===== config.mk =====
export PLATFORM = asap7
export DESIGN_NAME = pitch_lookup_arbiter
export DESIGN_NICKNAME = d
export VERILOG_FILES = /design/src/rtl/pitch_lookup_arbiter.sv
export SDC_FILE = /design/constraint.sdc
export NUM_CORES = 1
export LEC_CHECK = 0
export BUFFER_PORTS_ARGS = -buffer_cell BUFx3_ASAP7_75t_R
export CORE_MARGIN = 0.75
export CORE_UTILIZATION = 40
export CORNER = TC
export DETAILED_ROUTE_END_ITERATION = 16
export PLACE_DENSITY_LB_ADDON = 0.3
export SETUP_SLACK_MARGIN = 5.0
export SYNTH_ARGS = -nofsm -noshare
export SYNTH_HDL_FRONTEND = slang
export SYNTH_SLANG_ARGS = --single-unit

===== constraint.sdc =====
# times in ps, capacitances in fF
create_clock -name i_clk -period 425 [get_ports i_clk]
set_input_delay 63.75 -clock i_clk [delete_from_list [all_inputs] [get_ports i_clk]]
set_output_delay 63.75 -clock i_clk [all_outputs]
set_load 0.5 [all_outputs]

===== src/rtl/pitch_lookup_arbiter.sv =====
// Round-robin arbiter that shares one pitch lookup unit among several voices.
// Each granted voice gets one enable/valid handshake with the lookup. The
// result returns with a one-cycle done pulse. A watchdog aborts a lookup that
// never answers; in that case it returns a zero phase delta and flags an error.
module pitch_lookup_arbiter #(
    parameter int unsigned NUM_VOICES = 4,
    parameter int unsigned TIMEOUT    = 15
) (
    input  logic                    i_clk,
    input  logic                    i_rst_n,
    input  logic [NUM_VOICES-1:0]   i_req,
    input  logic [6*NUM_VOICES-1:0] i_pitch,
    output logic [NUM_VOICES-1:0]   o_done,
    output logic                    o_error,
    output logic [31:0]             o_phase_delta,
    output logic                    o_lookup_enable,
    output logic [5:0]              o_lookup_pitch,
    input  logic                    i_lookup_valid,
    input  logic [31:0]             i_lookup_phase_delta
);

    localparam int unsigned IdxW = $clog2(NUM_VOICES);
    localparam int unsigned CntW = $clog2(TIMEOUT + 1);

    localparam logic [IdxW-1:0] LastInit = IdxW'(NUM_VOICES - 1);
    localparam logic [CntW-1:0] CntMax   = CntW'(TIMEOUT);

    typedef enum logic [1:0] {
        StIdle,
        StIssue,
        StWait,
        StDeliver
    } state_e;

    state_e          state_q;
    logic [IdxW-1:0] last_q;
    logic [IdxW-1:0] grant_q;
    logic [CntW-1:0] wd_cnt_q;
    logic            wd_expired_q;

    logic [IdxW-1:0]       rr_idx;
    logic                  rr_found;
    logic [5:0]            rr_pitch;
    logic [NUM_VOICES-1:0] grant_oh;

    // Round-robin search: first requester at or above last+1, wrapping to 0.
    always_comb begin
        int unsigned cand;
        rr_idx   = '0;
        rr_found = 1'b0;
        cand     = 0;
        for (int unsigned i = 1; i <= NUM_VOICES; i++) begin
            cand = 32'(last_q) + i;
            if (cand >= NUM_VOICES) begin
                cand = cand - NUM_VOICES;
            end
            if (!rr_found && i_req[IdxW'(cand)]) begin
                rr_found = 1'b1;
                rr_idx   = IdxW'(cand);
            end
        end
    end

    // Pitch of the voice the search would grant this cycle.
    always_comb begin
        rr_pitch = '0;
        for (int unsigned k = 0; k < NUM_VOICES; k++) begin
            if (rr_idx == IdxW'(k)) begin
                rr_pitch = i_pitch[6*k +: 6];
            end
        end
    end

    // One-hot form of the current grant, used for the done pulse.
    always_comb begin
        grant_oh = '0;
        for (int unsigned k = 0; k < NUM_VOICES; k++) begin
            grant_oh[k] = (grant_q == IdxW'(k));
        end
    end

    // Service FSM with registered outputs and saturating watchdog.
    always_ff @(posedge i_clk) begin
        if (!i_rst_n) begin
            state_q         <= StIdle;
            last_q          <= LastInit;
            grant_q         <= '0;
            wd_cnt_q        <= '0;
            wd_expired_q    <= 1'b0;
            o_done          <= '0;
            o_error         <= 1'b0;
            o_phase_delta   <= '0;
            o_lookup_enable <= 1'b0;
            o_lookup_pitch  <= '0;
        end else begin
            o_done          <= '0;
            o_error         <= 1'b0;
            o_lookup_enable <= 1'b0;
            unique case (state_q)
                StIdle: begin
                    if (rr_found) begin
                        grant_q         <= rr_idx;
                        o_lookup_pitch  <= rr_pitch;
                        o_lookup_enable <= 1'b1;
                        state_q         <= StIssue;
                    end
                end
                StIssue: begin
                    wd_cnt_q     <= '0;
                    wd_expired_q <= 1'b0;
                    state_q      <= StWait;
                end
                StWait: begin
                    if (i_lookup_valid) begin
                        o_phase_delta <= i_lookup_phase_delta;
                        o_done        <= grant_oh;
                        o_error       <= 1'b0;
                        state_q       <= StDeliver;
                    end else if (wd_expired_q) begin
                        // Abort comes one WAIT cycle after the counter saturates.
                        o_phase_delta <= '0;
                        o_done        <= grant_oh;
                        o_error       <= 1'b1;
                        state_q       <= StDeliver;
                    end else if (wd_cnt_q == CntMax) begin
                        wd_expired_q <= 1'b1;
                    end else begin
                        wd_cnt_q <= wd_cnt_q + 1'b1;
                    end
                end
                StDeliver: begin
                    last_q  <= grant_q;
                    state_q <= StIdle;
                end
                default: begin
                    state_q <= StIdle;
                end
            endcase
        end
    end

endmodule


==> flow_summary.json, run 1 <==
{
  "core_um2": 90.3,
  "clock_sinks": 55,
  "multi_input_area_um2": 16.8,
  "synthesis.area_um2": 36.9,
  "n_fill_cell": 523,
  "worstPathMaxFanout": 37,
  "place_hpwl_um": 529,
  "yosysSeqAreaShare": 0.435,
  "syn_to_final_growth_pct": 28.4,
  "ctsResizeCount": 0,
  "gp_congestion": 0.512,
  "dp_cells": 451,
  "dieHeight_um": 11.1,
  "route.detailed.drc": 0,
  "synth_top_cell_by_area": "DFFHQNx1",
  "synthTopCellsByArea": "DFFHQNx1 43%, AO32x1 10%, AND2x2 9.2%, INVx1 7.0%, AO21x1 3.6%",
  "cts.htree.levels": 2,
  "p_leak_nw": 45.8,
  "io_buffers": 106,
  "cp-start-kind": "flip-flop",
  "synth_seq_cells": 55,
  "grt_first_pass_wirelength_mm": 1.21,
  "power.density_nw_per_um2": 6450,
  "diodes": 0,
  "post-route-period-util": 0.858,
  "crit_required_ps": 488,
  "ant_nets": 0,
  "worst_slew_pin_slew_ps": 197,
  "seq_area_um2": 16.0,
  "wl_um": 728,
  "cp.arrival_ps": 427,
  "end_kind": "flip-flop",
  "grt_max_degree": 53,
  "tritoncts": "done",
  "fin_cells": 459,
  "die_area_um2": 123,
  "start_util": 0.409,
  "avgRoutedWirePerCell_um": 1.59,
  "critPathSlowestCell": "OAI21x1",
  "avgSynthCellArea_um2": 0.126,
  "dieWidth_um": 11.1,
  "slew_headroom": 0.383,
  "clk_latency_ps": 61,
  "first_iter_violations": 90,
  "firstDrtPassIters": 4,
  "synth_top_area_frac": 0.435,
  "hold_buffers": 0,
  "synthesis.nets": 357,
  "finalCriticalPeriod_ps": 365,
  "cp_cell_sequence": "INVx1 -> AND2x2 -> OAI21x1 -> AO32x1 -> AND2x2",
  "postCtsSetupBuffers": 0,
  "postPlaceCellArea_um2": 46.7,
  "num_vias": 2816,
  "max_cap_violations": 0,
  "cts_buffer_depth": 2,
  "clock.fmax_mhz": 2740,
  "track_usage": 0.0739,
  "setup_viol": 0,
  "synth_cell_types": 30,
  "cts.reportedPaths.clkPinSlew_ps": 48,
  "finalPower_mw": 0.306,
  "hp-class": "in -> reg",
  "num_io_pins": 107,
  "ir_worst_vdd_v": 0.00175,
  "cts_root_buffer": "BUFx2",
  "yosysWarnings": 1,
  "grt_setup_unrepaired": "false",
  "crit_type": "reg -> reg",
  "fin_area_um2": 47.4,
  "worst_path_largest_cell_delay_ps": 98,
  "crit_top_cell": "AND2x2",
  "syn_inst": 294,
  "grt.overflow.total": 0,
  "fin_skew_ps": 5.93,
  "outcome": "finished clean",
  "cts_buffers": 5,
  "utilization": 0.525,
  "finalSetupTns_ps": 0,
  "hold_violations": 0,
  "num_rows": 35,
  "drv_slew": 0,
  "layout.nets": 451,
  "vias_per_cell": 6.14,
  "grt_pass1_vias": 2798,
  "final_layout_size_suffix_gt1_frac": 0.458
}
worst max-delay path, delay by kind of cell, from the launching register on:
kind	cells	cell delay, ps
buffers and inverters	1	22
AND/OR/NAND/NOR	2	88
flip-flops	1	86
AO/OA/AOI/OAI	2	160
path summary, 6_finish.rpt:
path / endpoint / from / cells past startpoint / slack (ps)
min: o_phase_delta[0] / i_lookup_phase_delta[0] / 3 / 33
max: o_phase_delta[27] / state_q[1] / 5 / 60
min reg2reg: wd_cnt_q[3] / wd_cnt_q[3] / 1 / 53
max reg2reg: o_phase_delta[27] / state_q[1] / 5 / 60
cells in the final DEF (no fill, tap or decap), drive strengths merged:
cell      n
AO22      1
AOI221    1
AO32     33
OR4       6
OA31      5
AND2     39
NAND2     7
OAI21     1
NOR2      6
NAND3     2
OAI22     1
AOI21     3
AO221     2
AND5      1
OR2       1
AND3     13
DFFHQN   55
OA21     11
AND4      4
BUF     113
OA211     4
OR3       3
AO21     16
INV      61
area by class of cell:
type                            instances  share of cell area
Timing Repair Buffer                  106               0.196
Sequential cell                        55               0.338
Multi-Input combinational cell        160               0.353
Clock buffer                            7              0.0117
Inverter                               60              0.0557
Clock inverter                          1             0.00215
Tap cell                               70              0.0431
synthesized netlist by cell type:
cell      count
OA31x2        5
AO21x2        1
AOI221x1      1
OR2x2         1
AND3x1       13
OA211x2       4
OAI22x1       1
AO32x1       33
AND2x2       39
INVx2         1
AO22x1        1
AND5x1        1
AO221x1       1
INVx1        59
AO21x1       15
OA21x2       11
BUFx2        17
BUFx6f        1
AOI21x1       3
NOR2x1        5
OR4x1         6
NAND3x1       2
NAND2x1       7
DFFHQNx1     55
NOR2x2        1
OR3x1         3
AND4x1        4
OAI21x1       1
BUFx3         1
AO221x2       1
state kept, by name, indices dropped and copies added (netlist names):
| signal | cells |
|---|---|
| o_error | 1 |
| o_done | 4 |
| wd_expired_q | 1 |
| wd_cnt_q | 4 |
| grant_q | 2 |
| o_phase_delta | 32 |
| state_q | 2 |
| o_lookup_enable | 1 |
| last_q | 2 |
| o_lookup_pitch | 6 |
report_power, final:
group,leakage [nW],internal (mW),switching [mW]
Clock,0.674,0.0202,0.0483
Sequential,12.2,0.163,0.00459
Combinational,32.9,0.0390,0.0300
Total,45.8,0.223,0.0829
stage by stage:
stage,hold slack (ps),setup WS (ps)
after floorplan,51.8,152
after global placement,54.3,75.3
after detailed placement,54.0,66.3
after CTS,32.5,61.3
after global routing,28.6,44.2
final,33.5,60.2
logic make-up after synthesis:
family | Yosys count | share of synthesized area
buffers and inverters | 79 | 0.111
AND/OR/NAND/NOR | 82 | 0.205
flip-flops | 55 | 0.435
AO/OA/AOI/OAI | 78 | 0.249
layer usage:
metal / up-vias / global-route usage / wire length (um)
M5: 0 / 0.0229 / 27
M6: 0 / 0 / 0
M3: 165 / 0.145 / 335
M4: 41 / 0.0325 / 81
M1: 1192 / - / -
M2: 1418 / 0.162 / 284
M7: - / 0 / 0
Note: power is estimated with default switching activity, not from simulation.
==> inputs of run 2 (changes only) <==
--- a/config.mk
+++ b/config.mk
@@ -5,6 +5,7 @@
 export SDC_FILE = /design/constraint.sdc
 export NUM_CORES = 1
 export LEC_CHECK = 0
+export ABC_AREA = 1
 export BUFFER_PORTS_ARGS = -buffer_cell BUFx3_ASAP7_75t_R
 export CORE_MARGIN = 0.75
 export CORE_UTILIZATION = 40
==> flow_summary.json, run 2 <==
{
  "grt_first_pass_wirelength_mm": 1.34,
  "clock_sinks": 55,
  "power.density_nw_per_um2": 6440,
  "layout.cells.most_common_list": "109 x BUFx3, 84 x INVx1, 55 x DFFHQNx1",
  "die_area_um2": 146,
  "vias_per_cell": 5.64,
  "setup_viol": 0,
  "yosysWarnings": 1,
  "finalCriticalPeriod_ps": 372,
  "synth_top_cell_by_area": "DFFHQNx1",
  "track_usage": 0.0681,
  "dieHeight_um": 12.1,
  "p_int_mw": 0.246,
  "worst_slew_pin_slew_ps": 165,
  "max_cap_violations": 0,
  "crit_type": "reg -> reg",
  "hold_buffers": 0,
  "seq_power_share": 0.474,
  "firstDrtPassIters": 2,
  "first_iter_violations": 14,
  "hold_violations": 0,
  "route.detailed.drc": 0,
  "crit_required_ps": 473,
  "pwr-share-comb": 0.319,
  "p_leak_nw": 51.1,
  "syn_to_final_growth_pct": 25.4,
  "ys.flop_type": "DFFHQNx1",
  "synth.most_common_cell": "INVx1",
  "synthesis.area_um2": 44.7,
  "clockPowerShare": 0.207,
  "cp-start-kind": "flip-flop",
  "grt_setup_unrepaired": "false",
  "synth_seq_cells": 55,
  "reg_top3": "o_phase_delta: 32 flops, o_lookup_pitch: 6 flops",
  "cts.htree.levels": 2,
  "cts_buffer_depth": 2,
  "post-route-period-util": 0.874,
  "ctsResizeCount": 0,
  "largest_register_ffs": 32,
  "num_vias": 3129,
  "clk_latency_ps": 60,
  "synth_cell_types": 25,
  "drv_slew": 0,
  "switching_share": 0.319,
  "finalPower_mw": 0.361,
  "core_um2": 108,
  "tritoncts": "done",
  "top_register": "o_phase_delta",
  "end_kind": "flip-flop",
  "ant_nets": 0,
  "grt_max_degree": 39,
  "io_buffers": 106,
  "ff2ff_setup_slack_ps": 53,
  "wl_um": 797,
  "finalSetupTns_ps": 0,
  "layout.nets": 541,
  "netSwitchingPower_mw": 0.115,
  "synthTopCellsByArea": "DFFHQNx1 36%, AO22x1 9.4%, INVx1 8.2%, AND2x2 7.2%, NAND2x1 6.5%",
  "avgRoutedWirePerCell_um": 1.44,
  "m2_usage": 0.160,
  "grt.overflow.total": 0,
  "worstPathMaxFanout": 7,
  "synthArstFlopShare": 0,
  "dr_wl_m3_um": 340,
  "fin_skew_ps": 6.03,
  "diodes": 0,
  "yosysSeqAreaShare": 0.359,
  "hp-class": "in -> reg",
  "busiest_layer": "M2",
  "cts_buffers": 5,
  "grtUsagem3": 0.130,
  "synthesis.nets": 439,
  "gp_congestion": 0.519,
  "num_io_pins": 107,
  "clock.fmax_mhz": 2690,
  "layout_commonest_cell": "BUFx3",
  "m2Wirelength_um": 354,
  "final_layout_size_suffix_gt1_frac": 0.384,
  "place_hpwl_um": 637,
  "avgSynthCellArea_um2": 0.119,
  "synth_common_cells": "84 x INVx1, 55 x DFFHQNx1, 37 x AND2x2",
  "synth_top_area_frac": 0.359,
  "grt_pass1_vias": 3162,
  "cp.arrival_ps": 419,
  "cts_root_buffer": "BUFx2",
  "ir_worst_vdd_v": 0.00314,
  "routed-wl-m4_um": 69,
  "syn_inst": 376,
  "start_util": 0.414,
  "dieWidth_um": 12.1,
  "postCtsSetupBuffers": 0,
  "outcome": "finished clean",
  "grt_use_m4": 0.0235,
  "slew_headroom": 0.485,
  "cts.reportedPaths.clkPinSlew_ps": 48,
  "num_rows": 38
}
==> run 2: power by group through the flow <==
| stage | logic, mW | clock network, mW | registers [mW] |
|---|---|---|---|
| 5_1_grt | 0.122 | 0.0809 | 0.172 |
| 6_report | 0.115 | 0.0748 | 0.171 |
| 2_1_floorplan | 0.0875 | 0 | 0.178 |
| 3_5_place_dp | 0.116 | 0 | 0.179 |
| 4_1_cts | 0.117 | 0.0774 | 0.171 |
| 3_3_place_gp | 0.115 | 0 | 0.178 |
==> run 2: final cells by class <==
type / instances / area, um^2
Clock buffer: 7 / 0.685
Clock inverter: 1 / 0.0729
Fill cell: 593 / 52.0
Inverter: 88 / 3.92
Multi-Input combinational cell: 219 / 23.6
Sequential cell: 55 / 16.0
Tap cell: 76 / 2.22
Timing Repair Buffer: 109 / 9.54
==> run 2: worst paths after layout <==
| kind | from | to | depth (start not counted) |
|---|---|---|---|
| min reg2reg | grant_q[1] | o_done[1] | 1 |
| max | last_q[0] | o_lookup_pitch[4] | 12 |
| max reg2reg | last_q[0] | o_lookup_pitch[4] | 12 |
| min | i_pitch[4] | o_lookup_pitch[4] | 3 |
==> run 2: logic make-up after synthesis <==
kind of cell / after synthesis / share of synthesized area
and+or+nand+nor: 143 / 0.326
buffers and inverters: 102 / 0.114
AOI/OAI and AO/OA: 75 / 0.198
DFF: 55 / 0.359
xor gates and xnor gates: 1 / 0.00359
==> run 2: through the flow <==
step | cell area (um^2) | worst slack [ps] | cells | hold WS, ps | utilization
after floorplan | 44.7 | 99.3 | 376 | 57.4 | -
after global placement | 55.3 | 64.0 | 547 | 60.9 | 0.512
after detailed placement | 55.3 | 58.5 | 547 | 60.9 | 0.512
after CTS | 56.1 | 52.6 | 555 | 15.2 | 0.519
after global routing | 56.1 | 35.1 | 555 | 12.8 | 0.519
final | 56.1 | 53.3 | 555 | 16.7 | 0.519
==> run 2: routing by layer <==
layer | vias up | share of wire
M1 | 1373 | -
M2 | 1556 | 0.44
M3 | 157 | 0.43
M4 | 43 | 0.087
M5 | 0 | 0.043
M6 | 0 | 0
M7 | - | 0
==> run 2: worst max-delay path: stages (launching register included) <==
cell and delay (ps):
DFFHQNx1 88, BUFx3 40, NOR2x1 25, NOR2x2 24, NOR2x1 21, NOR2x1 15
NAND2x1 11, NAND2x1 14, AOI21x1 29, BUFx3 39, NOR3x1 16, NOR3x1 20
AOI21x1 14
==> inputs of run 3 (changes only) <==
--- a/config.mk
+++ b/config.mk
@@ -8,7 +8,7 @@
 export ABC_AREA = 1
 export BUFFER_PORTS_ARGS = -buffer_cell BUFx3_ASAP7_75t_R
 export CORE_MARGIN = 0.75
-export CORE_UTILIZATION = 40
+export CORE_UTILIZATION = 50
 export CORNER = TC
 export DETAILED_ROUTE_END_ITERATION = 16
 export PLACE_DENSITY_LB_ADDON = 0.3
==> flow_summary.json, run 3 (synthesis gave the netlist of run 2 again) <==
{
  "clock_sinks": 55,
  "top_register": "o_phase_delta",
  "setup_viol": 0,
  "hold_buffers": 0,
  "switching_share": 0.311,
  "diodes": 0,
  "start_util": 0.515,
  "reg_top3": "o_phase_delta: 32 flops, o_lookup_pitch: 6 flops",
  "worst_slew_pin_slew_ps": 168,
  "syn_to_final_growth_pct": 25.5,
  "route.detailed.drc": 0,
  "hp-class": "in -> reg",
  "finalSetupTns_ps": 0,
  "first_iter_violations": 54,
  "clk_latency_ps": 59,
  "place_hpwl_um": 634,
  "layout.nets": 541,
  "vias_per_cell": 5.87,
  "n_fill_cell": 509,
  "cts_buffers": 5,
  "ir_worst_vdd_v": 0.00259,
  "grt_max_degree": 39,
  "wl_um": 789,
  "cp-start-kind": "flip-flop",
  "worstPathMaxFanout": 10,
  "layout.cells.most_common_list": "109 x BUFx3, 84 x INVx1, 54 x DFFHQNx1",
  "seq_power_share": 0.455,
  "num_vias": 3210,
  "max_cap_violations": 0,
  "dieWidth_um": 11.0,
  "num_io_pins": 107,
  "power.density_nw_per_um2": 6720,
  "num_rows": 34,
  "hold_violations": 0,
  "core_um2": 86.8,
  "slew_headroom": 0.474,
  "cts.htree.levels": 2,
  "drv_slew": 0,
  "p_int_mw": 0.260,
  "ff2ff_setup_slack_ps": 44,
  "gp_congestion": 0.539,
  "fin_skew_ps": 6.69,
  "final_layout_size_suffix_gt1_frac": 0.386,
  "ctsResizeCount": 0,
  "postPlaceCellArea_um2": 55.1,
  "io_buffers": 106,
  "die_area_um2": 120,
  "netSwitchingPower_mw": 0.117,
  "holdWs_ps": 17.5,
  "outcome": "finished clean",
  "dieHeight_um": 11.0,
  "tritoncts": "done",
  "crit_required_ps": 471,
  "cp.arrival_ps": 427,
  "end_kind": "flip-flop",
  "largest_register_ffs": 32,
  "finalCriticalPeriod_ps": 381,
  "grt_setup_unrepaired": "false",
  "ant_nets": 0,
  "crit_type": "reg -> reg",
  "fin_area_um2": 56.1,
  "grt_pass1_vias": 3236,
  "grt_first_pass_wirelength_mm": 1.32,
  "clock.fmax_mhz": 2620,
  "pwr-share-comb": 0.306,
  "cts_buffer_depth": 2,
  "post-route-period-util": 0.896,
  "cts.reportedPaths.clkPinSlew_ps": 50,
  "clockPowerShare": 0.239,
  "grt.overflow.total": 0,
  "postCtsSetupBuffers": 0,
  "layout_commonest_cell": "BUFx3",
  "firstDrtPassIters": 4,
  "avgRoutedWirePerCell_um": 1.44,
  "track_usage": 0.0811,
  "p_leak_nw": 51.6,
  "cts_root_buffer": "BUFx2"
}
[run 3: per-layer routing]
metal / routed length (um) / GRT usage / vias up
M3: 361 / 0.157 / 166
M4: 63 / 0.0203 / 55
M2: 320 / 0.183 / 1616
M7: 0 / 0 / -
M1: - / - / 1373
M6: 0 / 0 / 0
M5: 44 / 0.0367 / 0
[run 3: layout make-up]
cell class,count,area (um^2),share of cell area
Multi-Input combinational cell,219,23.6,0.420
Sequential cell,55,16.1,0.286
Timing Repair Buffer,109,9.54,0.170
Inverter,88,3.92,0.0699
Tap cell,68,1.98,0.0353
Clock buffer,7,0.919,0.0164
Clock inverter,1,0.102,0.00182
[run 3: metrics by stage]
| stage | util | instances | setup slack [ps] | power, mW |
|---|---|---|---|---|
| after floorplan | - | 376 | 99.3 | 0.265 |
| after global placement | 0.635 | 539 | 36.9 | 0.294 |
| after detailed placement | 0.635 | 539 | 27.6 | 0.295 |
| after CTS | 0.647 | 547 | 21.1 | 0.379 |
| after global routing | 0.647 | 547 | 24.9 | 0.390 |
| final | 0.647 | 547 | 44.0 | 0.377 |
[run 3: worst paths after layout]
kind / to / cells after the start / from
worst max-delay path: o_lookup_pitch[3] / 12 / last_q[0]
worst min-delay path: o_lookup_pitch[5] / 3 / i_pitch[23]
worst max register to register: o_lookup_pitch[3] / 12 / last_q[0]
worst min register to register: o_done[0] / 1 / grant_q[1]
[run 3: power by group through the flow]
| stage | registers [mW] | logic (mW) | clock network [mW] |
|---|---|---|---|
| final | 0.172 | 0.115 | 0.0900 |
| after global routing | 0.172 | 0.121 | 0.0961 |
| after floorplan | 0.178 | 0.0875 | 0 |
| after global placement | 0.179 | 0.115 | 0 |
| after CTS | 0.172 | 0.116 | 0.0917 |
| after detailed placement | 0.179 | 0.116 | 0 |
[run 3: worst max-delay path: stages, from the launching register on]
cell and delay, ps:
DFFHQNx2 93, INVx3 33, NAND2x1 23, NAND2x1 25, NAND2x2 22, NOR2x1 18
NAND2x1 16, NAND2x1 12, AOI21x1 42, NAND2x2 30, NOR2x1 19, NOR3x1 16
AOI21x1 14
